**config.mk**
```make
export PLATFORM = asap7
export DESIGN_NAME = heartbeat_pulse_gen
export DESIGN_NICKNAME = d
export VERILOG_FILES = /design/src/rtl/heartbeat_pulse_gen.sv
export SDC_FILE = /design/constraint.sdc
export NUM_CORES = 1
export LEC_CHECK = 0
export BUFFER_PORTS_ARGS = -buffer_cell BUFx2_ASAP7_75t_R
export CAP_MARGIN = 20
export CORE_ASPECT_RATIO = 0.9
export CORE_MARGIN = 1.5
export CORE_UTILIZATION = 55
export CORNER = BC
export CTS_CLUSTER_SIZE = 14
export DETAILED_ROUTE_END_ITERATION = 16
export GPL_TIMING_DRIVEN = 1
export PLACE_DENSITY = 0.78
export SLEW_MARGIN = 30
export SYNTH_ARGS = -nofsm -noshare
export SYNTH_HDL_FRONTEND = slang
export SYNTH_SLANG_ARGS = --single-unit
```
**constraint.sdc**
```tcl
# times in ps, capacitances in fF
create_clock -name clk -period 310 [get_ports clk]
set_input_delay 93 -clock clk [delete_from_list [all_inputs] [get_ports clk]]
set_output_delay 93 -clock clk [all_outputs]
set_load 10 [all_outputs]
```
**src/rtl/heartbeat_pulse_gen.sv**
```systemverilog
// Heartbeat source: turns a BPM setting into a train of PULSE_W-cycle pulses spaced
// floor(60*CLK_HZ/bpm) cycles apart, with the period found by a bit-serial divider.
module heartbeat_pulse_gen #(
   parameter int CLK_HZ   = 1000,
   parameter int PULSE_W  = 5,
   parameter int PERIOD_W = 24
) (
   input  logic                clk,
   input  logic                reset,
   input  logic                enable,
   input  logic [7:0]          bpm_in,
   input  logic                bpm_load,
   output logic                pulse_out,
   output logic                beat_tick,
   output logic                busy,
   output logic [PERIOD_W-1:0] period_out
);

   localparam int                  CNT_W      = $clog2(PERIOD_W);
   localparam logic [PERIOD_W-1:0] NUMER      = PERIOD_W'(60 * CLK_HZ);
   localparam logic [PERIOD_W-1:0] MIN_PERIOD = PERIOD_W'(PULSE_W + 1);
   localparam logic [PERIOD_W-1:0] HIGH_LAST  = PERIOD_W'(PULSE_W - 1);
   localparam logic [CNT_W-1:0]    DIV_LAST   = CNT_W'(PERIOD_W - 1);

   typedef enum logic [1:0] {IDLE, DIVIDE, LOW, HIGH} state_t;

   state_t              state;
   logic [7:0]          divisor;
   logic [PERIOD_W-1:0] numer;
   logic [PERIOD_W-1:0] rem;
   logic [PERIOD_W-1:0] phase;
   logic [CNT_W-1:0]    div_cnt;

   logic [PERIOD_W:0]   trial;
   logic                q_bit;
   logic [PERIOD_W-1:0] rem_sub;
   logic [PERIOD_W-1:0] quot_final;
   logic [PERIOD_W-1:0] low_last;

   // trial's top bit is the guard bit; once q_bit is set the true difference
   // is below the divisor, so a PERIOD_W-bit subtraction is exact.
   always_comb begin
      trial      = {rem, numer[PERIOD_W-1]};
      q_bit      = trial >= {{(PERIOD_W-7){1'b0}}, divisor};
      rem_sub    = trial[PERIOD_W-1:0] - PERIOD_W'(divisor);
      quot_final = {numer[PERIOD_W-2:0], q_bit};
      low_last   = period_out - PERIOD_W'(PULSE_W) - PERIOD_W'(1);
   end

   always_ff @(posedge clk or posedge reset) begin
      if (reset) begin
         state      <= IDLE;
         pulse_out  <= 1'b0;
         beat_tick  <= 1'b0;
         busy       <= 1'b0;
         period_out <= '0;
         divisor    <= '0;
         numer      <= '0;
         rem        <= '0;
         phase      <= '0;
         div_cnt    <= '0;
      end else begin
         beat_tick <= 1'b0;
         if (bpm_load && state != DIVIDE) begin
            // A new rate aborts any beat in progress, including the rising edge.
            pulse_out <= 1'b0;
            if (bpm_in != 8'd0) begin
               state   <= DIVIDE;
               busy    <= 1'b1;
               divisor <= bpm_in;
               numer   <= NUMER;
               rem     <= '0;
               div_cnt <= '0;
            end else begin
               state      <= IDLE;
               period_out <= '0;
            end
         end else begin
            case (state)
               IDLE: begin
                  pulse_out <= 1'b0;
                  if (enable && period_out != '0) begin
                     state <= LOW;
                     phase <= '0;
                  end
               end
               DIVIDE: begin
                  numer   <= {numer[PERIOD_W-2:0], q_bit};
                  rem     <= q_bit ? rem_sub : trial[PERIOD_W-1:0];
                  div_cnt <= div_cnt + 1'b1;
                  if (div_cnt == DIV_LAST) begin
                     busy       <= 1'b0;
                     period_out <= (quot_final < MIN_PERIOD) ? MIN_PERIOD : quot_final;
                     phase      <= '0;
                     state      <= enable ? LOW : IDLE;
                  end
               end
               LOW: begin
                  if (!enable) begin
                     state     <= IDLE;
                     pulse_out <= 1'b0;
                  end else if (phase == low_last) begin
                     state     <= HIGH;
                     phase     <= '0;
                     pulse_out <= 1'b1;
                     beat_tick <= 1'b1;
                  end else begin
                     phase <= phase + 1'b1;
                  end
               end
               HIGH: begin
                  if (!enable) begin
                     state     <= IDLE;
                     pulse_out <= 1'b0;
                  end else if (phase == HIGH_LAST) begin
                     state     <= LOW;
                     phase     <= '0;
                     pulse_out <= 1'b0;
                  end else begin
                     phase <= phase + 1'b1;
                  end
               end
               default: begin
                  state     <= IDLE;
                  pulse_out <= 1'b0;
               end
            endcase
         end
      end
   end

endmodule

```
== Word level (Yosys, flattened, before mapping) ==
Cells that the tools add are included.

* Input port bits: 12
* Flip-flop bits (word level): 114

* Muxes and demuxes: 46
* Add/sub/neg operators: 5
* Bitwise logic cells: 1
* Magnitude comparators: 2
* Equal/unequal tests: 17
* Reductions and logical operators: 15

{| class="wikitable"
|+ Operator list
! cell !! count
|-
| $mux W24 || 18
|-
| $pmux W24 S4 || 1
|-
| $ge A25 B8 Y1 || 1
|-
| $add A24 B1 Y24 const B || 1
|-
| $eq A24 B24 Y1 || 1
|-
| $eq A24 B3 Y1 const B || 1
|-
| $lt A24 B3 Y1 const B || 1
|-
| $reduce_bool A24 Y1 || 1
|-
| $sub A24 B1 Y24 const B || 1
|-
| $sub A24 B3 Y24 const B || 1
|-
| $sub A24 B8 Y24 || 1
|-
| $mux W2 || 8
|-
| $mux W5 || 3
|-
| $mux W1 || 14
|-
| $ne A2 B2 Y1 const B || 5
|-
| $reduce_and A3 Y1 || 3
|-
| $ne A4 B4 Y1 const B || 2
|-
| $pmux W2 S4 || 1
|-
| $reduce_bool A8 Y1 || 1
|-
| $ne A3 B3 Y1 const B || 2
|-
| $add A5 B1 Y5 const B || 1
|-
| $eq A5 B5 Y1 const B || 1
|-
| $reduce_and A5 Y1 || 1
|-
| $eq A2 B2 Y1 const B || 2
|-
| 10 further kinds || 14
|}

== Longest topological paths before layout ==
Gate-level depths: netlist (run 1).

* Depth in word-level cells: 7
* Gate-level depth with buffers: 13

== Least setup slack after synthesis (run 1) ==
No wires, ideal clock.

* Path kind: input-to-reg
* From: in enable
* To: reg phase[23]
* Slack: 2.6 ps
* Buffers on the path: 1
* Arrival time: 292.9 ps
* Stages: 9
* Data required time: 295.5 ps
* Path through: INVx1 -> OR3x1 -> AND2x2 -> AO211x2 -> OR4x1 -> BUFx3 -> OR5x1 -> XOR2x2 -> AND2x4

* Word-level cells in the longest chain between the ends: 3

{| class="wikitable"
|+ RTL lines
! what !! RTL line !! text
|-
| start: declaration || 10 || <nowiki>input logic enable,</nowiki>
|-
| $logic_and A1 B1 Y1 || 82 || <nowiki>if (enable && period_out != '0) begin</nowiki>
|-
| $ne A2 B2 Y1 (no line) || - ||
|-
| $reduce_and A5 Y1 (no line) * || - ||
|-
| end signal: assignment || 108 || <nowiki>phase <= phase + 1'b1;</nowiki>
|-
| end signal: assignment || 120 || <nowiki>phase <= phase + 1'b1;</nowiki>
|-
| end: declaration || 31 || <nowiki>logic [PERIOD_W-1:0] phase;</nowiki>
|}

Mark *: on every way between the ends. The rest lies on a longest branch, timed or not.
A chain may end at the register's enable or synchronous reset.

== Worst setup path after layout (run 1) ==
* From: reg period_out[10]
* To: reg phase[8]

* Word-level cells in the longest chain between the ends: 6

{| class="wikitable"
|+ RTL lines
! what !! RTL line !! text
|-
| start: declaration || 16 || <nowiki>output logic [PERIOD_W-1:0] period_out</nowiki>
|-
| start signal: assignment || 93 || <nowiki>period_out <= (quot_final < MIN_PERIOD) ? MIN_PERIOD : quot_final;</nowiki>
|-
| $sub A24 B3 Y24 || 47 || <nowiki>low_last = period_out - PERIOD_W'(PULSE_W) - PERIOD_W'(1);</nowiki>
|-
| $sub A24 B1 Y24 || 47 ||
|-
| $eq A24 B24 Y1 || 102 || <nowiki>end else if (phase == low_last) begin</nowiki>
|-
| $mux W24 || 102 ||
|-
| $mux W24 || 99 || <nowiki>if (!enable) begin</nowiki>
|-
| $pmux W24 S4 || 79 || <nowiki>case (state)</nowiki>
|}

Several ways; a longest one is shown, not always the timed one. The select of a mux whose other input is x is not followed.

==> reports/metrics.yaml, run 1 <==
synthTopCellsByArea: "DFFASRHQNx1, XNOR2x2, OAI22x1"
synth_top_area_share_pct: 42.0
hold_depth: 1
ys_seq_area_share_pct: 42.0
placed_cells: 941
syn_to_final_growth_pct: 18.1
drive_above_1_share_pct: 33.2
path_class: "reg2reg"
arrival_ps: 358
num-fill-cells: 870
clock_path_buffers: 2
n_antenna_cell: 0
place_hpwl_mm: 1.54
p_int_w: 0.00184
fin_crit_sh_pct: 97.0
grt_util_all_layers_pct: 9.18
cts_made_buffers: 17
final_antenna_net_count: 0
synthCells: 671
drc: 0
fin_crit_ps: 301
yosys_warnings: 1
nets: 880
hold_viol: 0
ys_types: 39
cts_setup_buffers: 0
cap_violations: 0
pwr-share-comb_pct: 48.0
hp-class: "reg2reg"
leakage_nw: 70.8
syn-cell-area_um2: 103
synth.avg_cell_area_um2: 0.153
slew_violations: 0
rsz0062_at_grt: "false"
wl_per_cell_um: 2.14
relSlewSlack_pct: 56.8
final_cells: 973
holdBufCountCts: 0
cts_resized: 0
rows: 47
outcome: "finished clean"
cts_sinks: 114
cts.htree.levels: 4
synth_top_flop_cell: "DFFASRHQNx1"
p_per_area_nw_per_um2: 24800
num_vias: 7312
gp_congestion: 0.579
gr-total-overflow: 0
cp_max_fo: 15
setup.worst_path.end_class: "flip-flop"
tritoncts: "done"
io_pins: 39
cts-root-buf: "BUFx4"
setup_slack_ps: 9.15
cts.clk_slew.worst_paths_ps: 13
dr.pass1.iters: 4
yosysTopAreaCell: "DFFASRHQNx1"
grt_max_degree: 38
post-place-ws_ps: -9.20
port_buffers: 38
required_ps: 367
worstMarginPinSlew_ps: 138
cp-start-kind: "flip-flop"
power_switching_w: 0.00117
async_flop_share_pct: 100
ir_drop_mv: 8.19
totalWireLength_mm: 2.08
clkLatencyLatePin_ps: 63
clock_skew_ps: 4.17
synth_seq_cells: 114
seq_power_share_pct: 28.9
grt_pass1_wl_mm: 3.35
final_cell_mix: "DFFASRHQNx1, TIEHIx1, INVx1"
core-area_um2: 182
die_height_um: 16.0
swShare_pct: 39.0
setup_viol: 0
dieWidth_um: 17.4
grt_pass1_vias: 6586
die_area_um2: 278
fmax_ghz: 3.32
viasPerCell: 7.51
drt_iter0_markers: 185
power_frac_clock_pct: 23.1
reg2reg_depth: 9
initial_core_util_pct: 56.5
==> final cells by class <==
| class | instances | area [µm²] | share of cell area (%) |
|---|---|---|---|
| Multi-Input combinational cell | 450 | 53.5 | 44.0 |
| Sequential cell | 114 | 43.2 | 35.6 |
| Timing Repair Buffer | 103 | 8.75 | 7.20 |
| Tie cell | 114 | 4.99 | 4.10 |
| Clock buffer | 23 | 4.65 | 3.83 |
| Inverter | 66 | 2.90 | 2.39 |
| Tap cell | 94 | 2.74 | 2.26 |
| Clock inverter | 9 | 0.787 | 0.648 |
==> state kept, by name (all words and copies together), names as in the netlist <==
signal,flops
numer,24
phase,24
divisor,8
rem,24
busy,1
pulse_out,1
state,2
period_out,24
beat_tick,1
div_cnt,5
==> cells in the mapped netlist, types with 3 or more instances <==
master,count
AND3x1,36
OR5x1,7
AND2x2,17
NAND3x1,4
XOR2x2,36
OA211x2,6
AO21x1,28
AND5x1,16
BUFx3,6
OR3x1,31
OAI22x1,43
AND3x2,8
AOI211x1,3
AND4x1,22
NAND2x1,22
BUFx2,29
AOI21x1,12
AO32x1,3
DFFASRHQNx1,114
OR4x1,9
AND2x4,12
OAI21x1,39
INVx1,66
XNOR2x2,43
NOR2x1,14
BUFx6f,4
OR2x2,13
OA21x2,12
MAJx2,3
==> worst paths after layout <==
path / start / to / slack (ps)
setup / recovery: period_out[10]$_DFFE_PP0P_ / phase[8]$_DFFE_PP0P_ / 9
hold / removal: rem[23]$_DFFE_PP0P_ / rem[23]$_DFFE_PP0P_ / 39
setup reg to reg: period_out[10]$_DFFE_PP0P_ / phase[8]$_DFFE_PP0P_ / 9
hold reg to reg: rem[23]$_DFFE_PP0P_ / rem[23]$_DFFE_PP0P_ / 39
max in group asynchronous: reset / numer[22]$_DFFE_PP0P_ / 164
min in group asynchronous: reset / divisor[7]$_DFFE_PP0P_ / 58
==> cell families (layout without fill, tap and decap cells) <==
kind of cell,after synthesis,count (layout),synth area share [%]
adders and majority gates,5,5,0.779
AOI/OAI and AO/OA,150,150,17.8
other,1,114,0.0425
and+or+nand+nor,215,215,20.9
buffers and inverters,106,201,6.05
xor gates and xnor gates,80,80,12.5
DFF,114,114,42.0
==> power groups by stage <==
stage / Combinational [W] / Clock, W / Sequential [W]
2_1_floorplan: 0.00126 / 0 / 0.000868
3_3_place_gp: 0.00141 / 0 / 0.000876
3_5_place_dp: 0.00144 / 0 / 0.000878
4_1_cts: 0.00144 / 0.000700 / 0.000871
5_1_grt: 0.00151 / 0.000718 / 0.000883
6_report: 0.00145 / 0.000696 / 0.000872
==> worst max-delay path, cell delays in order, from the launching register on <==
cell and delay, ps:
DFFASRHQNx1 44, AND4x1 36, AND4x1 30, AND5x1 34
XNOR2x1 18, AND5x1 31, AND5x2 32, OAI21x1 12
BUFx3 28, AND2x4 22
==> stage by stage <==
stage | hold slack, ps | power (W) | setup TNS [ps] | cell area [µm²] | util [%]
2_1_floorplan | 36.2 | 0.00213 | 0 | 108 | -
3_3_place_gp | 38.2 | 0.00229 | -9.72 | 116 | 63.7
3_5_place_dp | 37.9 | 0.00232 | -19.4 | 116 | 63.7
4_1_cts | 38.7 | 0.00301 | 0 | 122 | 66.7
5_1_grt | 40.2 | 0.00311 | 0 | 122 | 66.7
6_report | 38.6 | 0.00301 | 0 | 122 | 66.7
==> per-layer routing <==
| layer | GRT usage, % | up-vias | wire, µm |
|---|---|---|---|
| M1 | - | 2619 | - |
| M2 | 22.8 | 4133 | 771 |
| M3 | 18.0 | 515 | 1050 |
| M4 | 2.35 | 45 | 230 |
| M5 | 1.75 | 0 | 29 |
| M6 | 0 | 0 | 0 |
| M7 | 0 | - | 0 |
Power figures use the tool's default switching activity.
==> inputs of run 2 (changes only) <==
--- a/config.mk
+++ b/config.mk
@@ -9,12 +9,11 @@
 export CAP_MARGIN = 20
 export CORE_ASPECT_RATIO = 0.9
 export CORE_MARGIN = 1.5
-export CORE_UTILIZATION = 55
+export CORE_UTILIZATION = 40
 export CORNER = BC
 export CTS_CLUSTER_SIZE = 14
 export DETAILED_ROUTE_END_ITERATION = 16
 export GPL_TIMING_DRIVEN = 1
-export PLACE_DENSITY = 0.78
 export SLEW_MARGIN = 30
 export SYNTH_ARGS = -nofsm -noshare
 export SYNTH_HDL_FRONTEND = slang
==> reports/metrics.yaml, run 2 (synthesized netlist as in run 1, its figures left out) <==
grt_max_degree: 50
path_class: "reg2reg"
r2r_end: "phase[10]$_DFFE_PP0P_"
swShare_pct: 39.9
placed_cells: 958
tritoncts: "done"
setup_slack_ps: 9.17
gp_congestion: 0.578
n_antenna_cell: 0
num-fill-cells: 1237
fin_crit_ps: 301
reg2reg_depth: 9
cts_sinks: 114
dr.pass1.iters: 4
ir_drop_mv: 7.90
p_int_w: 0.00179
cts.htree.levels: 4
dieWidth_um: 19.9
wl_per_cell_um: 2.16
die_area_um2: 363
grt_pass1_vias: 6509
finalSetupTns_ps: 0
port_buffers: 38
syn_to_final_growth_pct: 18.5
cts_resized: 0
num_vias: 7097
hold_depth: 1
place_hpwl_mm: 1.61
hold_viol: 0
rows: 55
clkLatencyLatePin_ps: 63
power_frac_clock_pct: 21.8
required_ps: 366
grt_util_all_layers_pct: 7.32
r2r-start: "period_out[11]$_DFFE_PP0P_"
cts_made_buffers: 17
fin_crit_sh_pct: 97.0
worstMarginPinSlew_ps: 111
setup_viol: 0
relSlewSlack_pct: 65.4
cts-root-buf: "BUFx4"
min_from: "rem[23]$_DFFE_PP0P_"
p_per_area_nw_per_um2: 24400
die_height_um: 18.2
core-area_um2: 250
cp-start-kind: "flip-flop"
io_pins: 39
drive_above_1_share_pct: 33.3
leakage_nw: 70.5
holdBufCountCts: 0
clock_path_buffers: 2
drc: 0
fmax_ghz: 3.32
seq_power_share_pct: 29.3
post-place-ws_ps: -4.44
hp-class: "reg2reg"
gr-total-overflow: 0
hold_end: "rem[23]$_DFFE_PP0P_"
viasPerCell: 7.17
arrival_ps: 357
power_switching_w: 0.00118
cts_setup_buffers: 0
r2r_setup_slack_ps: 9
cts.clk_slew.worst_paths_ps: 12
cap_violations: 0
nets: 881
slew_violations: 0
final_antenna_net_count: 0
clock_skew_ps: 4.05
setup.worst_path.end_class: "flip-flop"
initial_core_util_pct: 41.1
totalWireLength_mm: 2.13
outcome: "finished clean"
final_cell_mix: "DFFASRHQNx1, TIEHIx1, INVx1"
finish.utilization_pct: 48.7
cp_max_fo: 22
drt_iter0_markers: 139
grt_pass1_wl_mm: 3.39
final_cells: 990
rsz0062_at_grt: "false"
pwr-share-comb_pct: 48.9
==> run 2: routing by layer <==
layer	wire [µm]	track usage [%]	part of all wire, %
M6	0	0	0
M2	917	18.1	43
M4	149	2.09	7.0
M5	32	1.52	1.5
M3	1030	14.2	48
M7	0	0	0
==> run 2: stage by stage <==
stage | total power [W] | hold slack (ps) | instance area, µm²
floorplan | 0.00213 | 36.2 | 108
global placement | 0.00231 | 38.3 | 117
detailed placement | 0.00233 | 38.0 | 117
CTS | 0.00298 | 38.9 | 122
global route | 0.00307 | 40.2 | 122
finish | 0.00297 | 38.7 | 122
==> run 2: area by class of cell <==
class	count	area [µm²]	share of cell area, %
Clock buffer	19	3.83	3.14
Clock inverter	13	1.40	1.15
Inverter	66	2.90	2.38
Multi-Input combinational cell	450	53.5	43.9
Sequential cell	114	43.2	35.4
Tap cell	110	3.21	2.63
Tie cell	114	4.99	4.09
Timing Repair Buffer	104	8.89	7.29
==> run 2: worst max-delay path by stage <==
stage	from	end	slack, ps
after floorplan	enable	phase[23]$_DFFE_PP0P_	3
after global placement	enable	phase[23]$_DFFE_PP0P_	-3
after detailed placement	enable	phase[23]$_DFFE_PP0P_	-4
after CTS	divisor[0]$_DFFE_PP0P_	rem[12]$_DFFE_PP0P_	13
after global routing	divisor[0]$_DFFE_PP0P_	rem[12]$_DFFE_PP0P_	2
final	period_out[11]$_DFFE_PP0P_	phase[10]$_DFFE_PP0P_	9
==> run 2: critical path: stages, from the launching register on <==
cell and delay [ps]:
DFFASRHQNx1 43, AND4x1 37, AND4x1 30, AND5x1 34, XNOR2x1 18, AND5x1 31, AND5x2 32, OAI21x1 13
BUFx6f 22, AND2x4 23
==> run 2: power by group through the flow <==
stage | clock (W) | sequential [W] | combinational, W
3_5_place_dp | 0 | 0.000879 | 0.00145
5_1_grt | 0.000674 | 0.000882 | 0.00151
3_3_place_gp | 0 | 0.000876 | 0.00144
4_1_cts | 0.000655 | 0.000870 | 0.00146
6_report | 0.000649 | 0.000870 | 0.00145
2_1_floorplan | 0 | 0.000868 | 0.00126
==> inputs of run 3 (changes only) <==
--- a/config.mk
+++ b/config.mk
@@ -5,11 +5,12 @@
 export SDC_FILE = /design/constraint.sdc
 export NUM_CORES = 1
 export LEC_CHECK = 0
+export ABC_AREA = 1
 export BUFFER_PORTS_ARGS = -buffer_cell BUFx2_ASAP7_75t_R
 export CAP_MARGIN = 20
 export CORE_ASPECT_RATIO = 0.9
 export CORE_MARGIN = 1.5
-export CORE_UTILIZATION = 40
+export CORE_UTILIZATION = 23
 export CORNER = BC
 export CTS_CLUSTER_SIZE = 14
 export DETAILED_ROUTE_END_ITERATION = 16
==> reports/metrics.yaml, run 3 <==
final_antenna_net_count: 0
clock_path_buffers: 2
cts.htree.levels: 4
power.total_w: 0.00295
fin_crit_sh_pct: 96.1
worst_path_most_repeated_cell: "NAND2x2"
port_buffers: 38
final_common_cell: "INVx1"
core-area_um2: 486
setup_slack_ps: 12.1
worstMarginPinSlew_ps: 126
clkLatencyLatePin_ps: 61
cts_made_buffers: 17
setup_viol: 0
hp-class: "reg2reg"
final_cells: 1170
required_ps: 354
synthTopCellsByArea: "DFFASRHQNx1, XOR2x2, INVx1"
outcome: "finished clean"
finalSetupTns_ps: 0
rows: 77
totalWireLength_mm: 2.56
tritoncts: "done"
cp_num_buf_inv: 2
placed_cells: 1128
holdBufCountCts: 0
die_area_um2: 636
syn_to_final_growth_pct: 18.3
wl_per_cell_um: 2.19
nets: 1018
cap_violations: 0
dieWidth_um: 26.4
drive_above_1_share_pct: 26.5
hold_viol: 0
setup.worst_path.end_class: "flip-flop"
fmax_ghz: 3.36
cp-start-kind: "flip-flop"
place_hpwl_mm: 2.02
ys_seq_area_share_pct: 38.1
leakage_nw: 73.1
fin_crit_ps: 298
grt_max_degree: 46
dr.pass1.iters: 4
die_height_um: 24.1
ys_types: 38
min_from: "pulse_out$_DFFE_PP0P_"
io_pins: 39
worstSetupStartpoint: "period_out[5]$_DFFE_PP0P_"
crit_chain: "NAND2x1 -> NOR2x1 -> NAND2x2 -> BUFx3 -> OAI21x1 -> NAND2x2 -> AND2x2 -> AOI211x1 -> NAND2x1 -> OAI21x1 -> NAND2x2 -> NOR2x2 -> BUFx6f -> NOR3x1"
synth_top_flop_cell: "DFFASRHQNx1"
cts-root-buf: "BUFx8"
cp_max_fo: 13
synth_most_common_cell: "INVx1"
viasPerCell: 6.83
grt_pass1_vias: 7118
path_class: "reg2reg"
gr-total-overflow: 0
drc: 0
path_delay_family: "simple AND/OR/NAND/NOR gates"
synth_seq_cells: 114
critPathSlowestCell: "DFFASRHQNx1"
cts.clk_slew.worst_paths_ps: 9
clock_skew_ps: 5.66
post-place-ws_ps: 8.05
cts_sinks: 114
async_flop_share_pct: 100
grt_util_all_layers_pct: 4.91
yosysTopAreaCell: "DFFASRHQNx1"
ys_top_cells_by_count: "INVx1, DFFASRHQNx1, NOR2x1"
grt_pass1_wl_mm: 3.97
num_vias: 7993
relSlewSlack_pct: 60.6
synth.avg_cell_area_um2: 0.139
yosys_warnings: 1
cpPeakStageDelay_ps: 52
n_antenna_cell: 0
drt_iter0_markers: 217
synthCells: 819
final_cell_mix: "INVx1, DFFASRHQNx1, TIEHIx1"
rsz0062_at_grt: "false"
ir_drop_mv: 6.33
arrival_ps: 342
syn-cell-area_um2: 114
r2r-start: "period_out[5]$_DFFE_PP0P_"
gp_congestion: 0.547
p_per_area_nw_per_um2: 22000
initial_core_util_pct: 23.4
slew_violations: 0
synth_top_area_share_pct: 38.1
run 3: cell types whose count changed after synthesis, sizes merged, moves of 30 or more:
cell / before / now
NAND2: 22 / 66
OAI22: 43 / 11
NOR2: 14 / 94
AO32: 3 / 45
INV: 66 / 141
OR3: 31 / 1
run 3: logic make-up (layout without fill, tap and decap cells):
family | Yosys count | in the layout | share of synthesized area [%]
simple gates | 292 | 292 | 27.0
compound gates | 172 | 172 | 17.2
buf+inv | 169 | 253 | 7.69
flops | 114 | 114 | 38.1
xor+xnor | 66 | 66 | 9.32
fa+ha+maj | 5 | 5 | 0.706
other cells | 1 | 114 | 0.0385
run 3: path summary, 6_finish.rpt:
check	endpoint	slack (ps)	cells after the start
hold / removal	pulse_out$_DFFE_PP0P_	39	1
hold reg to reg	pulse_out$_DFFE_PP0P_	39	1
min in group asynchronous	rem[21]$_DFFE_PP0P_	62	3
setup / recovery	phase[13]$_DFFE_PP0P_	12	14
max in group asynchronous	period_out[13]$_DFFE_PP0P_	202	3
setup reg to reg	phase[13]$_DFFE_PP0P_	12	14
run 3: metrics by stage:
| step | util (%) | instance area (µm²) | hold slack [ps] |
|---|---|---|---|
| finish | 27.6 | 134 | 38.5 |
| global route | 27.6 | 134 | 39.5 |
| CTS | 27.4 | 133 | 38.7 |
| detailed placement | 26.0 | 126 | 38.4 |
| global placement | 26.0 | 126 | 38.5 |
| floorplan | - | 119 | 36.9 |
run 3: what timing repair did:
item / 4_1_cts / 5_1_grt
setup buffers: 0 / 11
setup endpoints to repair: 0 / 15
resized for setup: 0 / 1
run 3: worst register-to-register path, stage delays in order (launching register included):
cell         delay [ps]
DFFASRHQNx1          52
NAND2x1              22
NOR2x1               21
NAND2x2              21
BUFx3                17
OAI21x1              12
NAND2x2              17
AND2x2               17
AOI211x1              9
NAND2x1              14
OAI21x1              14
NAND2x2              15
NOR2x2               11
BUFx6f               23
NOR3x1               19
run 3: power breakdown:
part	total, W	internal, W	leakage [nW]	switching, W
clock	0.000894	0.000607	6.87	0.000287
sequential	0.000732	0.000583	12.0	0.000149
combinational	0.00133	0.000580	54.2	0.000747
total	0.00295	0.00177	73.1	0.00118
run 3: per-layer routing:
metal | track usage (%) | wire (µm) | vias to the layer above
M7 | 0 | 0 | -
M2 | 13.0 | 1150 | 4580
M4 | 1.54 | 236 | 33
M6 | 0 | 0 | 0
M3 | 8.67 | 1140 | 407
M1 | - | - | 2973
M5 | 0.976 | 31 | 0
run 3: area by class of cell:
type | instances | area (µm²)
clock buffer | 24 | 6.55
clock inverter | 7 | 0.554
fill | 2132 | 352
inverter | 141 | 6.21
multi-input combinational | 535 | 61.6
sequential | 114 | 43.2
tap | 154 | 4.49
tie | 114 | 4.99
timing repair buffer | 81 | 6.77
